### config.mk
export PLATFORM = asap7
export DESIGN_NAME = tally_result_resolver
export DESIGN_NICKNAME = d
export VERILOG_FILES = /design/src/rtl/tally_result_resolver.sv
export SDC_FILE = /design/constraint.sdc
export NUM_CORES = 1
export LEC_CHECK = 0
export ABC_CLOCK_PERIOD_IN_PS = 465
export BUFFER_PORTS_ARGS = -buffer_cell BUFx2_ASAP7_75t_R
export CAP_MARGIN = 0
export CORE_MARGIN = 1
export CORE_UTILIZATION = 59
export CORNER = TC
export CTS_CLUSTER_DIAMETER = 15
export DETAILED_ROUTE_END_ITERATION = 8
export PLACE_DENSITY = 0.88
export SYNTH_ARGS = -nofsm -noshare
export SYNTH_HDL_FRONTEND = slang
export SYNTH_SLANG_ARGS = --single-unit
export TNS_END_PERCENT = 20
### constraint.sdc
# times in ps, capacitances in fF
create_clock -name clk -period 465 [get_ports clk]
set_input_delay 23.25 -clock clk [delete_from_list [all_inputs] [get_ports clk]]
set_output_delay 23.25 -clock clk [all_outputs]
set_load 5 [all_outputs]
### src/rtl/tally_result_resolver.sv
// Post-poll result stage: scans every candidate slot of the tally store and resolves
// winner, maximum count, tie status and total vote count, announced with a done pulse.
module tally_result_resolver #(
  parameter int NUM_CAND = 4,
  parameter int IDX_W    = 2,
  parameter int CNT_W    = 8
) (
  input  logic                   clk,
  input  logic                   rst_n,
  input  logic                   start,
  output logic                   rd_en,
  output logic [IDX_W-1:0]       rd_addr,
  input  logic [CNT_W-1:0]       count_bin,
  output logic                   busy,
  output logic                   done,
  output logic [IDX_W-1:0]       winner,
  output logic [CNT_W-1:0]       max_count,
  output logic                   tie,
  output logic [CNT_W+IDX_W-1:0] total,
  output logic [1:0]             dbg_state
);

  typedef enum logic [1:0] {S_IDLE, S_READ, S_CMP, S_FIN} state_t;

  localparam logic [IDX_W-1:0] LAST = IDX_W'(NUM_CAND - 1);

  state_t                   state;
  logic [IDX_W-1:0]         idx;
  logic [IDX_W-1:0]         w_win;
  logic [CNT_W-1:0]         w_max;
  logic                     w_tie;
  logic [CNT_W+IDX_W-1:0]   w_tot;

  logic [IDX_W-1:0]         nxt_win;
  logic [CNT_W-1:0]         nxt_max;
  logic                     nxt_tie;
  logic [CNT_W+IDX_W-1:0]   nxt_tot;

  assign dbg_state = state;

  // Fold the sampled count into the working results; slot 0 seeds them.
  always_comb begin
    nxt_win = w_win;
    nxt_max = w_max;
    nxt_tie = w_tie;
    nxt_tot = w_tot + {{IDX_W{1'b0}}, count_bin};
    if (idx == '0) begin
      nxt_win = '0;
      nxt_max = count_bin;
      nxt_tie = 1'b0;
    end else if (count_bin > w_max) begin
      nxt_win = idx;
      nxt_max = count_bin;
      nxt_tie = 1'b0;
    end else if (count_bin == w_max) begin
      nxt_tie = 1'b1;
    end
  end

  // Read handshake: rd_en is a one-cycle strobe with no back-pressure; count_bin
  // carries the addressed slot's count exactly one cycle later (the CMP cycle).
  always_ff @(posedge clk or negedge rst_n) begin
    if (!rst_n) begin
      state     <= S_IDLE;
      idx       <= '0;
      w_win     <= '0;
      w_max     <= '0;
      w_tie     <= 1'b0;
      w_tot     <= '0;
      rd_en     <= 1'b0;
      rd_addr   <= '0;
      busy      <= 1'b0;
      done      <= 1'b0;
      winner    <= '0;
      max_count <= '0;
      tie       <= 1'b0;
      total     <= '0;
    end else begin
      done <= 1'b0;
      case (state)
        // FIN behaves like IDLE towards start so a held start chains passes back to back.
        S_IDLE, S_FIN: begin
          if (start) begin
            state   <= S_READ;
            idx     <= '0;
            w_win   <= '0;
            w_max   <= '0;
            w_tie   <= 1'b0;
            w_tot   <= '0;
            rd_en   <= 1'b1;
            rd_addr <= '0;
            busy    <= 1'b1;
          end else begin
            state <= S_IDLE;
            busy  <= 1'b0;
          end
        end
        S_READ: begin
          state   <= S_CMP;
          rd_en   <= 1'b0;
          rd_addr <= '0;
        end
        S_CMP: begin
          w_win <= nxt_win;
          w_max <= nxt_max;
          w_tie <= nxt_tie;
          w_tot <= nxt_tot;
          if (idx == LAST) begin
            state     <= S_FIN;
            done      <= 1'b1;
            winner    <= nxt_win;
            max_count <= nxt_max;
            tie       <= nxt_tie;
            total     <= nxt_tot;
          end else begin
            state   <= S_READ;
            idx     <= idx + 1'b1;
            rd_en   <= 1'b1;
            rd_addr <= idx + 1'b1;
          end
        end
        default: state <= S_IDLE;
      endcase
    end
  end

endmodule

Word-level counts from Yosys, hierarchy flattened:

Index checks and enable logic that the tools add are counted.

* flip-flop bits (word level): 51
* latch bits: 0
* memory bits (writable): 0
* memory bits (read-only): 0
* output and inout port bits: 28
* memories kept: 0

* add/subtract/negate cells: 2
* multipliers: 0
* div/mod/pow operators: 0
* $lt $le $gt $ge: 1
* equality and inequality tests: 7
* shift-type cells: 0
* multiplexer cells: 27
* bitwise gates (word level): 0
* reduce and logical (&&, ||, !) cells: 8

Operators with widths (number)
* two-way mux 8 bit: 3
* one-hot mux 10 bit (2 select lines): 1
* one-hot mux 8 bit (2 select lines): 1
* one-hot mux 2 bit (3 select lines): 2
* adder 10 x 8 -> 10 bit: 1
* two-way mux 1 bit: 10
* two-way mux 10 bit: 1
* two-way mux 2 bit: 5
* == test 8 bit: 1
* greater-than comparator 8 bit: 1
* one-hot mux 2 bit (2 select lines): 2
* == test 2 bit (second input constant): 3
* AND reduction 2 bit: 3
* zero test 2 bit: 2
* != test 2 bit (second input constant): 2
* one-hot mux 1 bit (3 select lines): 1
* AND reduction 3 bit: 1
* adder 2 x 1 -> 2 bit (second input constant): 1
* == test 2 x 1 -> 1 bit (second input constant): 1
* one-hot mux 1 bit (2 select lines): 1
* nonzero test 2 bit: 1
* OR reduction 2 bit: 1

Depth between registers and ports, before layout:

Gate-level depths: netlist of run 1.

* depth after elaboration: 5
* gate-level depth with buffers: 11
* mapped depth without buffers: 11

Worst setup path before layout of run 1:

Ideal clock, no wire load.

* path kind: flip-flop to flip-flop
* start point: reg w_tot[1]
* end point: reg total[9]
* arrival: 342.1 ps
* path slack: 103.9 ps
* stages on the path, launching flop included: 12
* path through: DFFASRHQNx1 -> INVx1 -> AOI22x1 -> AOI21x1 -> MAJx2 -> FAx1 -> INVx1 -> MAJx2 -> AO221x1 -> AND3x1 -> XNOR2x2 -> AO21x1

* word-level cells in the longest chain between the ends: 1

Ends and longest elaborated chain
* start, declared: line 32 `logic [CNT_W+IDX_W-1:0] w_tot;`
* start signal, assigned: line 107 `w_tot <= nxt_tot;`
* adder 10 x 8 -> 10 bit: line 46 `nxt_tot = w_tot + {{IDX_W{1'b0}}, count_bin};`
* end signal, assigned: line 114 `total <= nxt_tot;`
* end, declared: line 19 `output logic [CNT_W+IDX_W-1:0] total,`

No other way between the ends.
A chain may end at the register's enable or synchronous reset.

Worst setup path in the final report of run 1:

Same ends and word-level chain as after synthesis.

==> results of run 1 <==
==> placed cells by master (no fill, tap or decap), types with 3 or more instances in the layout <==
cell type,Yosys,final
AO221x1,4,4
DFFASRHQNx1,51,51
OA211x2,13,13
TIEHIx1,1,51
OAI21x1,8,8
AO21x1,20,20
INVx1,57,57
AND3x1,12,12
AND2x2,17,17
AOI21x1,5,5
OR2x2,3,3
OA21x2,13,13
AO32x1,11,11
OR5x1,12,12
AOI211x1,3,3
BUFx2,11,52
OR3x1,17,17
XNOR2x2,13,13
OAI22x1,6,6
NAND2x1,15,15
NOR2x1,5,5
MAJx2,6,6
==> per-stage QoR <==
stage | total power, W | instance area (um^2) | hold WS (ps) | setup slack, ps | util
after global placement | 0.000694 | 52.6 | 57.4 | 93.8 | 0.659
after floorplan | 0.000640 | 50.1 | 2.09 | 104 | -
final | 0.000772 | 54.1 | 3.96 | 75.0 | 0.677
after detailed placement | 0.000702 | 52.6 | 58.2 | 82.8 | 0.659
after CTS | 0.000770 | 54.1 | 2.58 | 76.3 | 0.677
after global routing | 0.000795 | 54.1 | 2.27 | 65.3 | 0.677
==> flip-flops by register name, indices dropped and copies added (netlist names) <==
signal	count
w_win	2
w_max	8
busy	1
dbg_state	2
winner	2
max_count	8
rd_addr	2
idx	2
w_tot	10
total	10
done	1
w_tie	1
tie	1
rd_en	1
==> worst max-delay path, stage by stage, from the launching register on <==
cell and delay, ps:
DFFASRHQNx1 85, INVx1 22, AOI22x1 27, AOI21x1 16, MAJx2 32, FAx1 28, INVx1 17, MAJx2 32
AO221x1 37, AND3x1 28, XNOR2x2 31, AO21x1 18
==> path summary, 6_finish.rpt <==
kind	slack [ps]	end
worst max-delay path	75	total[9]
worst min-delay path	4	total[7]
worst max register to register	75	total[9]
worst min register to register	55	winner[0]
max in group asynchronous	417	max_count[4]
min in group clk	4	idx[1]
==> metal layers <==
layer,share of wire,up-vias,track usage
M2,0.35,1905,0.201
M7,0,-,0
M6,0,0,0
M5,0.033,0,0.0268
M3,0.50,253,0.187
M4,0.12,31,0.0225
M1,-,1283,-
==> cells by family (layout without fill, tap and decap cells) <==
kind of cell,after synthesis,count (layout),share of synthesized area
AO/OA/AOI/OAI,95,95,0.243
XOR/XNOR,16,16,0.0542
adder cells (fa/ha/maj),8,8,0.0250
buffers and inverters,80,115,0.101
flip-flops,51,51,0.404
other,1,51,0.000914
AND/OR/NAND/NOR,87,87,0.172
==> power groups by stage <==
stage / registers [W] / clock network, W / logic (W)
after global placement: 0.000272 / 0 / 0.000422
final: 0.000270 / 0.0000700 / 0.000431
after detailed placement: 0.000274 / 0 / 0.000428
after global routing: 0.000274 / 0.0000741 / 0.000447
after floorplan: 0.000252 / 0 / 0.000388
after CTS: 0.000269 / 0.0000703 / 0.000430
==> repair_timing <==
item,CTS,global route
hold endpoints to repair,10,0
setup buffers,0,0
gates resized for setup,0,0
hold buffers,9,0
==> layout make-up <==
class | count | area [um^2] | share of cell area
flip-flops and latches | 51 | 19.3 | 0.357
well taps | 66 | 1.92 | 0.0356
inverters | 58 | 2.55 | 0.0472
multi-input cells | 206 | 23.6 | 0.437
repair buffers | 49 | 3.60 | 0.0666
clock inverters | 1 | 0.0729 | 0.00135
clock buffers | 7 | 0.744 | 0.0137
tie cells | 51 | 2.23 | 0.0412
==> metrics.cfg, run 1 <==
[outcome]
outcome=finished clean

[route]
vias_per_cell=7.10
first_iter_violations=61
route.m4.wl_um=107
wl_per_cell_um=1.82
m2_length_um=311
wl_um=892
route.m3.wl_um=443
first_pass_iters=3
post-route-drc-count=0
antenna_left=0
vias=3472

[global_routing]
gr-total-overflow=0
grt_pass1_wl_um=1450
grt_use_total=0.0900
grt_max_degree=52
grt_pass1_vias=3205

[power_and_ir_drop]
powerDensity_mw_per_mm2=14300
pwr-share-comb=0.559
swShare=0.446
internal_power_w=0.000427
clkPwrFrac=0.091
p_switching_w=0.000344
p_leak_nw=33.6
vdd_drop_max_v=0.00350
seqPwrFrac=0.350

[floorplanning]
dieHeight_um=11.0
dieArea_um2=121
coreArea_um2=79.9
fp.dieW_um=11.0
io-pin-count=39
initial_core_util=0.599
rows=33

[yosys]
netlist_instances=338
syn-cell-area_um2=47.9
synth_top_cells_by_count=INVx1 (57), DFFASRHQNx1 (51), AO21x1 (20)
yosys.area.top_type=DFFASRHQNx1
yosysMostFrequentCell=INVx1
synth_warnings=1
synth_cell_types=39
async_flop_share=1.00
ys.flop_type=DFFASRHQNx1
syn_avg_cell_area_um2=0.142
yosysTopAreaCellShare=0.404
synth-seq-cells=51
synthTopCellsByArea=DFFASRHQNx1 (40%), INVx1 (5.2%), XNOR2x2 (4.4%)
yosysSeqAreaShare=0.404

[timing]
fin_crit_sh=0.839
slew_headroom=0.297
fin_crit_ps=390
hold_viol_final=0
skew_ps=6.33
max_freq_mhz=2560
slew_violations=0
rsz0062_at_grt=no
tightestPinTransition_ps=225
tns_ps=0
setup_viol=0

[worst_setup_path]
worstSetupPathType=flip-flop to flip-flop
path_max_fanout=4
critPathLaunch=w_tot[1]
start_kind=flip-flop
cp.required_ps=508
cp-end-kind=flip-flop
r2r-start=w_tot[1]
cp.arrival_ps=433
r2r_cells=11

[layout]
num-nets-final=435
n_fill_cell=457
area_growth_pct=13.0
layout.cells.non_filler=489
drive_gt1_frac=0.307
n_antenna_cell=0

[clock_network]
clk_path_buf_depth=2
tritoncts=built
clk_latency_ps=58
cts_num_sinks=51
h-tree-depth=2
cts_root_buffer=BUFx2
cts.clk_slew.worst_paths_ps=47
numCtsBuffers=5

[run]
maxCapViolCount=0

[worst_hold_path]
hp-class=primary input to asynchronous set/reset pin

[placement]
dpl.cell_count=472
place.gp.congestion=0.562
hpwl_um=629
io_buffer_count=38

Power figures use the tool's default switching activity.
==> run 2, diff against run 1 <==
ABC_AREA = 1   (was default)
ABC_CLOCK_PERIOD_IN_PS = 333   (was 465)
CORE_UTILIZATION = 54   (was 59)
PLACE_DENSITY = 0.85   (was 0.88)
clock period = 333 ps   (was 465 ps; I/O delays follow)
==> run 2 against run 1 <==
  * Clock skew is 0.46 ps higher
  * Via count is 11% lower
  * Critical endpoint is now w_max[3]
  * Sequential power rose by 18%
  * Critical path type unchanged
  * Register-to-register slack lost 58 ps
  * Sequential share of layout area hardly changed
  * Setup slack lost 58 ps
  * Combinational power is 34% higher
  * Final cell count grew 2.5%
  * Hold slack got worse by 2.6 ps
  * Non-clock buffer count down 4
==> metrics.cfg, run 2 <==
[placement]
pre_cts_ws_ps=21.7
io_buffer_count=38
placed_area_um2=53.2
dpl.cell_count=491
place.gp.congestion=0.563
hpwl_um=600

[route]
first_pass_iters=2
wl_um=791
post-route-drc-count=0
antenna_left=0
wl_per_cell_um=1.58
first_iter_violations=41
vias_per_cell=6.19
vias=3100

[yosys]
syn-cell-area_um2=47.0
synth_warnings=1
yosysSeqAreaShare=0.411
yosys.area.top_type=DFFASRHQNx1
yosysMostFrequentCell=INVx1
synth_cell_types=31
netlist_instances=342
syn_avg_cell_area_um2=0.137
ys.flop_type=DFFASRHQNx1
async_flop_share=1.00
synth-seq-cells=51
synthTopCellsByArea=DFFASRHQNx1 (41%), NAND2x1 (7.8%), NOR2x1 (6.7%)
synth_top_cells_by_count=INVx1 (60), DFFASRHQNx1 (51), NAND2x1 (42)
yosysTopAreaCellShare=0.411

[worst_setup_path]
cp.required_ps=371
slowest_delay_ps=93
r2r_cells=8
worstSetupPathType=flip-flop to flip-flop
r2r-start=w_max[7]
reg2reg_to=w_max[3]
cp_cell_sequence=XNOR2x1 -> NOR2x2 -> AND2x4 -> AOI21x1 -> OAI21x1 -> NAND2x1 -> NAND2x1 -> OAI21x1
path_max_fanout=8
start_kind=flip-flop
cp.arrival_ps=354
crit_slowest_cell=DFFASRHQNx1
critPathLaunch=w_max[7]
reg2reg_slack_ps=17
cp-end-kind=flip-flop

[clock_network]
cts-resized-gates=0
h-tree-depth=2
cts_root_buffer=BUFx2
cts_num_sinks=51
clk_path_buf_depth=2
cts.clk_slew.worst_paths_ps=48
tritoncts=built
numCtsBuffers=5
clk_latency_ps=59

[timing]
hold_viol_final=0
tightestPinTransition_ps=229
setup_viol=0
setup_ws_ps=16.9
rsz0062_at_grt=no
max_freq_mhz=3160
skew_ps=6.80
tns_ps=0
slew_violations=0
fin_crit_ps=316
fin_crit_sh=0.949
slew_headroom=0.285

[global_routing]
grt_pass1_vias=2828
gr-total-overflow=0
grt_pass1_wl_um=1290
busiest_layer=M2
grt_use_total=0.0788
m4_usage=0.0247
grt_max_degree=52
grt_util_m3=0.155
grt_use_m2=0.191

[layout]
reg.largest.list=total (10), w_tot (10)
drive_gt1_frac=0.226
fin_area_um2=54.1
fin_util=0.635
area_growth_pct=15.2
final_common_cell=INVx1
final_cell_mix=INVx1 (60), DFFASRHQNx1 (51), TIEHIx1 (51)
layout.cells.non_filler=501
n_antenna_cell=0
num-nets-final=445

[power_and_ir_drop]
p_switching_w=0.000476
seqPwrFrac=0.320
p_leak_nw=36.2
internal_power_w=0.000518
swShare=0.479
vdd_drop_max_v=0.00452
powerDensity_mw_per_mm2=18400
pwr-share-comb=0.582
clkPwrFrac=0.098

[worst_hold_path]
hold_depth=4
hp-class=primary input to flip-flop
holdCritStartpoint=start
hold_end=rd_addr[1]

[outcome]
outcome=finished clean

[floorplanning]
rows=34
fp.dieW_um=11.3
io-pin-count=39
coreArea_um2=85.3
initial_core_util=0.551
dieArea_um2=128
dieHeight_um=11.3

[run]
maxCapViolCount=0

[run 2: changes by cell type in the layout (fill, tap and decap cells not counted), sizes merged, moves of 6 or more]
cell and change:
OAI21 +14, XOR2 +10, OA211 -13, OR3 -17, OA21 -12, AOI21 +19, NOR2 +35, AO21 +6
INV +7, AND3 -9, OR5 -12, NAND2 +30, AND2 -9
[run 2: worst max path at each step]
stage | end | slack (ps) | depth (start not counted)
after detailed placement | w_tot[9] | 22 | 11
final | w_max[3] | 17 | 8
after global placement | w_tot[9] | 26 | 11
after floorplan | w_tot[9] | 34 | 11
after CTS | w_tot[9] | 15 | 11
after global routing | total[9] | 4 | 11
[run 2: area by class of cell]
class	instances	area, um^2
fillers	449	31.1
multi-input cells	213	23.4
flip-flops and latches	51	19.3
repair buffers	45	3.43
inverters	65	2.96
tie cells	51	2.23
well taps	68	1.98
clock buffers	7	0.744
clock inverters	1	0.0729
[run 2: timing repair]
item	in CTS	in global routing
setup buffers	0	1
hold endpoints to repair	0	11
hold buffers	0	1
setup endpoints to repair	0	2
[run 2: metal layers]
| metal | wire [um] | vias up |
|---|---|---|
| M7 | 0 | - |
| M4 | 79 | 20 |
| M6 | 0 | 0 |
| M1 | - | 1182 |
| M2 | 315 | 1726 |
| M5 | 18 | 0 |
| M3 | 377 | 172 |
[run 2: through the flow]
stage,power (W),hold slack (ps)
final,0.000995,1.32
after global routing,0.00103,2.07
after floorplan,0.000819,-4.51
after global placement,0.000894,57.5
after CTS,0.000994,0.679
after detailed placement,0.000900,58.0
[run 2: cell families (layout without fill, tap and decap cells)]
| group | Yosys count | count (layout) | synth area share |
|---|---|---|---|
| and+or+nand+nor | 98 | 98 | 0.195 |
| DFF | 51 | 51 | 0.411 |
| other | 1 | 51 | 0.000931 |
| xor gates and xnor gates | 25 | 25 | 0.0859 |
| AOI/OAI and AO/OA | 87 | 87 | 0.204 |
| buffers and inverters | 77 | 118 | 0.0900 |
| adders and majority gates | 3 | 3 | 0.0118 |
[run 2: critical path: cells and delay by family, from the launching register on]
family | cells | cell delay, ps
and+or+nand+nor | 4 | 93
DFF | 1 | 93
xor gates and xnor gates | 1 | 37
AOI/OAI and AO/OA | 3 | 68
[run 2: power by group through the flow]
stage          clock (W)  combinational, W  sequential (W)
2_1_floorplan          0          0.000508        0.000311
3_3_place_gp           0          0.000571        0.000323
3_5_place_dp           0          0.000575        0.000325
4_1_cts        0.0000986          0.000577        0.000319
5_1_grt         0.000103          0.000606        0.000323
6_report       0.0000974          0.000579        0.000319
==> run 3, diff against run 2 <==
CELL_PAD_IN_SITES_DETAIL_PLACEMENT = 0   (was default)
CELL_PAD_IN_SITES_GLOBAL_PLACEMENT = 2   (was default)
CORE_UTILIZATION = 36   (was 54)
PLACE_DENSITY = 0.84   (was 0.85)
==> run 3 against run 2 <==
  * The run now ends with hold timing unresolved
  * Power is 1.2% higher
  * Maximum frequency is 0.95% higher
  * Sequential power hardly changed
  * Via count is 0.23% lower
  * Clock skew is 2.1 ps lower
  * Hold slack worse by 1.8 ps
  * Combinational power hardly changed
  * First-iteration DRC count is 49% higher
  * Wire length is 11% higher
  * Highest routed layer unchanged
==> metrics.cfg, run 3 (synthesis results as in run 2) <==
[layout]
final_common_cell=INVx1
regArea_um2=19.3
final_cell_mix=INVx1 (60), DFFASRHQNx1 (51), TIEHIx1 (51)
reg.largest.list=total (10), w_tot (10)
num-nets-final=445
drive_gt1_frac=0.226
fin_area_um2=54.7
multi_input_area_um2=23.4
n_antenna_cell=0
layout.cells.non_filler=517
n_fill_cell=659
area_growth_pct=16.5

[worst_setup_path]
worstSetupPathType=flip-flop to flip-flop
cp.required_ps=374
cp_cell_sequence=INVx1 -> NAND2x1 -> OAI21x1 -> AOI21x1 -> INVx1 -> FAx1 -> INVx1 -> NAND3x1 -> AO21x1 -> XOR2x2 -> OAI21x1
cp.arrival_ps=354
crit_slowest_cell=DFFASRHQNx1
start_kind=flip-flop
slowest_delay_ps=64
cp-end-kind=flip-flop
path_max_fanout=3
worst_path_most_repeated_cell=INVx1

[floorplanning]
io-pin-count=39
initial_core_util=0.364
fp.dieW_um=13.4
dieArea_um2=180
dieHeight_um=13.4
coreArea_um2=129
rows=42

[route]
post-route-drc-count=0
wl_um=875
first_pass_iters=3
antenna_left=0
first_iter_violations=61
vias_per_cell=5.98
wl_per_cell_um=1.69
vias=3093

[global_routing]
busiest_layer=M2
grt_util_m3=0.115
gr-total-overflow=0
grt_use_m2=0.150
grt_pass1_wl_um=1380
grt_pass1_vias=2727
grt_use_total=0.0608
grt_max_degree=52
m4_usage=0.0166

[placement]
dpl.cell_count=507
hpwl_um=645
place.gp.congestion=0.558
placed_area_um2=53.6
io_buffer_count=38
pre_cts_ws_ps=13.3

[power_and_ir_drop]
p_switching_w=0.000477
p_leak_nw=36.5
clkPwrFrac=0.107
seqPwrFrac=0.317
swShare=0.473
powerDensity_mw_per_mm2=18400
pwr-share-comb=0.577
internal_power_w=0.000530
vdd_drop_max_v=0.00554

[timing]
setup_viol=0
tightestPinTransition_ps=233
whs_ps=-0.509
tns_ps=0
setup_ws_ps=19.9
fin_crit_sh=0.940
slew_violations=0
rsz0062_at_grt=no
skew_ps=4.72
fin_crit_ps=313
hold_viol_final=1
slew_headroom=0.271
max_freq_mhz=3190

[clock_network]
cts_hold_buf=0
cts-resized-gates=0
tritoncts=built
h-tree-depth=2
postCtsSetupBuffers=0
numCtsBuffers=5
clk_latency_ps=60
cts.clk_slew.worst_paths_ps=30
cts_num_sinks=51
clk_path_buf_depth=2
cts_root_buffer=BUFx4

[run]
maxCapViolCount=0

[outcome]
outcome=finished with violations
violations=hold timing

[worst_hold_path]
hp-class=primary input to asynchronous set/reset pin

==> run 3: cell type report <==
cell class | count | area share
sequential | 51 | 0.353
inverter | 65 | 0.0541
multi-input combinational | 213 | 0.427
clock buffer | 7 | 0.0157
tap | 84 | 0.0447
tie | 51 | 0.0407
timing repair buffer | 45 | 0.0628
clock inverter | 1 | 0.00160
==> run 3: worst max-delay path: cells and delay by family (launching register included) <==
family	cells	cell delay (ps)
compound gates	4	73
simple gates	2	49
fa+ha+maj	1	22
buf+inv	3	54
flops	1	64
xor+xnor	1	30
==> run 3: power groups by stage <==
stage | logic, W | registers [W] | clock network (W)
after floorplan | 0.000508 | 0.000311 | 0
after global placement | 0.000577 | 0.000324 | 0
after detailed placement | 0.000579 | 0.000325 | 0
after CTS | 0.000581 | 0.000320 | 0.000110
after global routing | 0.000611 | 0.000324 | 0.000115
final | 0.000581 | 0.000319 | 0.000108
==> run 3: final timing paths <==
kind | start | to | slack, ps | cells after the start
worst max-delay path | w_tot[0] | w_tot[9] | 20 | 11
worst max register to register | w_tot[0] | w_tot[9] | 20 | 11
max in group asynchronous | rst_n | total[9] | 288 | 1
worst min-delay path | rst_n | rd_en | -0.5 | 1
min in group clk | start | rd_addr[0] | 6 | 4
worst min register to register | w_tie | w_tie | 58 | 1
==> run 3: stage by stage <==
step / utilization / power [W]
after floorplan: - / 0.000819
after global placement: 0.415 / 0.000901
after detailed placement: 0.415 / 0.000905
after CTS: 0.422 / 0.00101
after global routing: 0.424 / 0.00105
final: 0.424 / 0.00101
==> run 3: routing by layer <==
| metal | routed length, um | vias up |
|---|---|---|
| M1 | - | 1181 |
| M2 | 366 | 1734 |
| M3 | 412 | 154 |
| M4 | 76 | 24 |
| M5 | 20 | 0 |
| M6 | 0 | 0 |
| M7 | 0 | - |
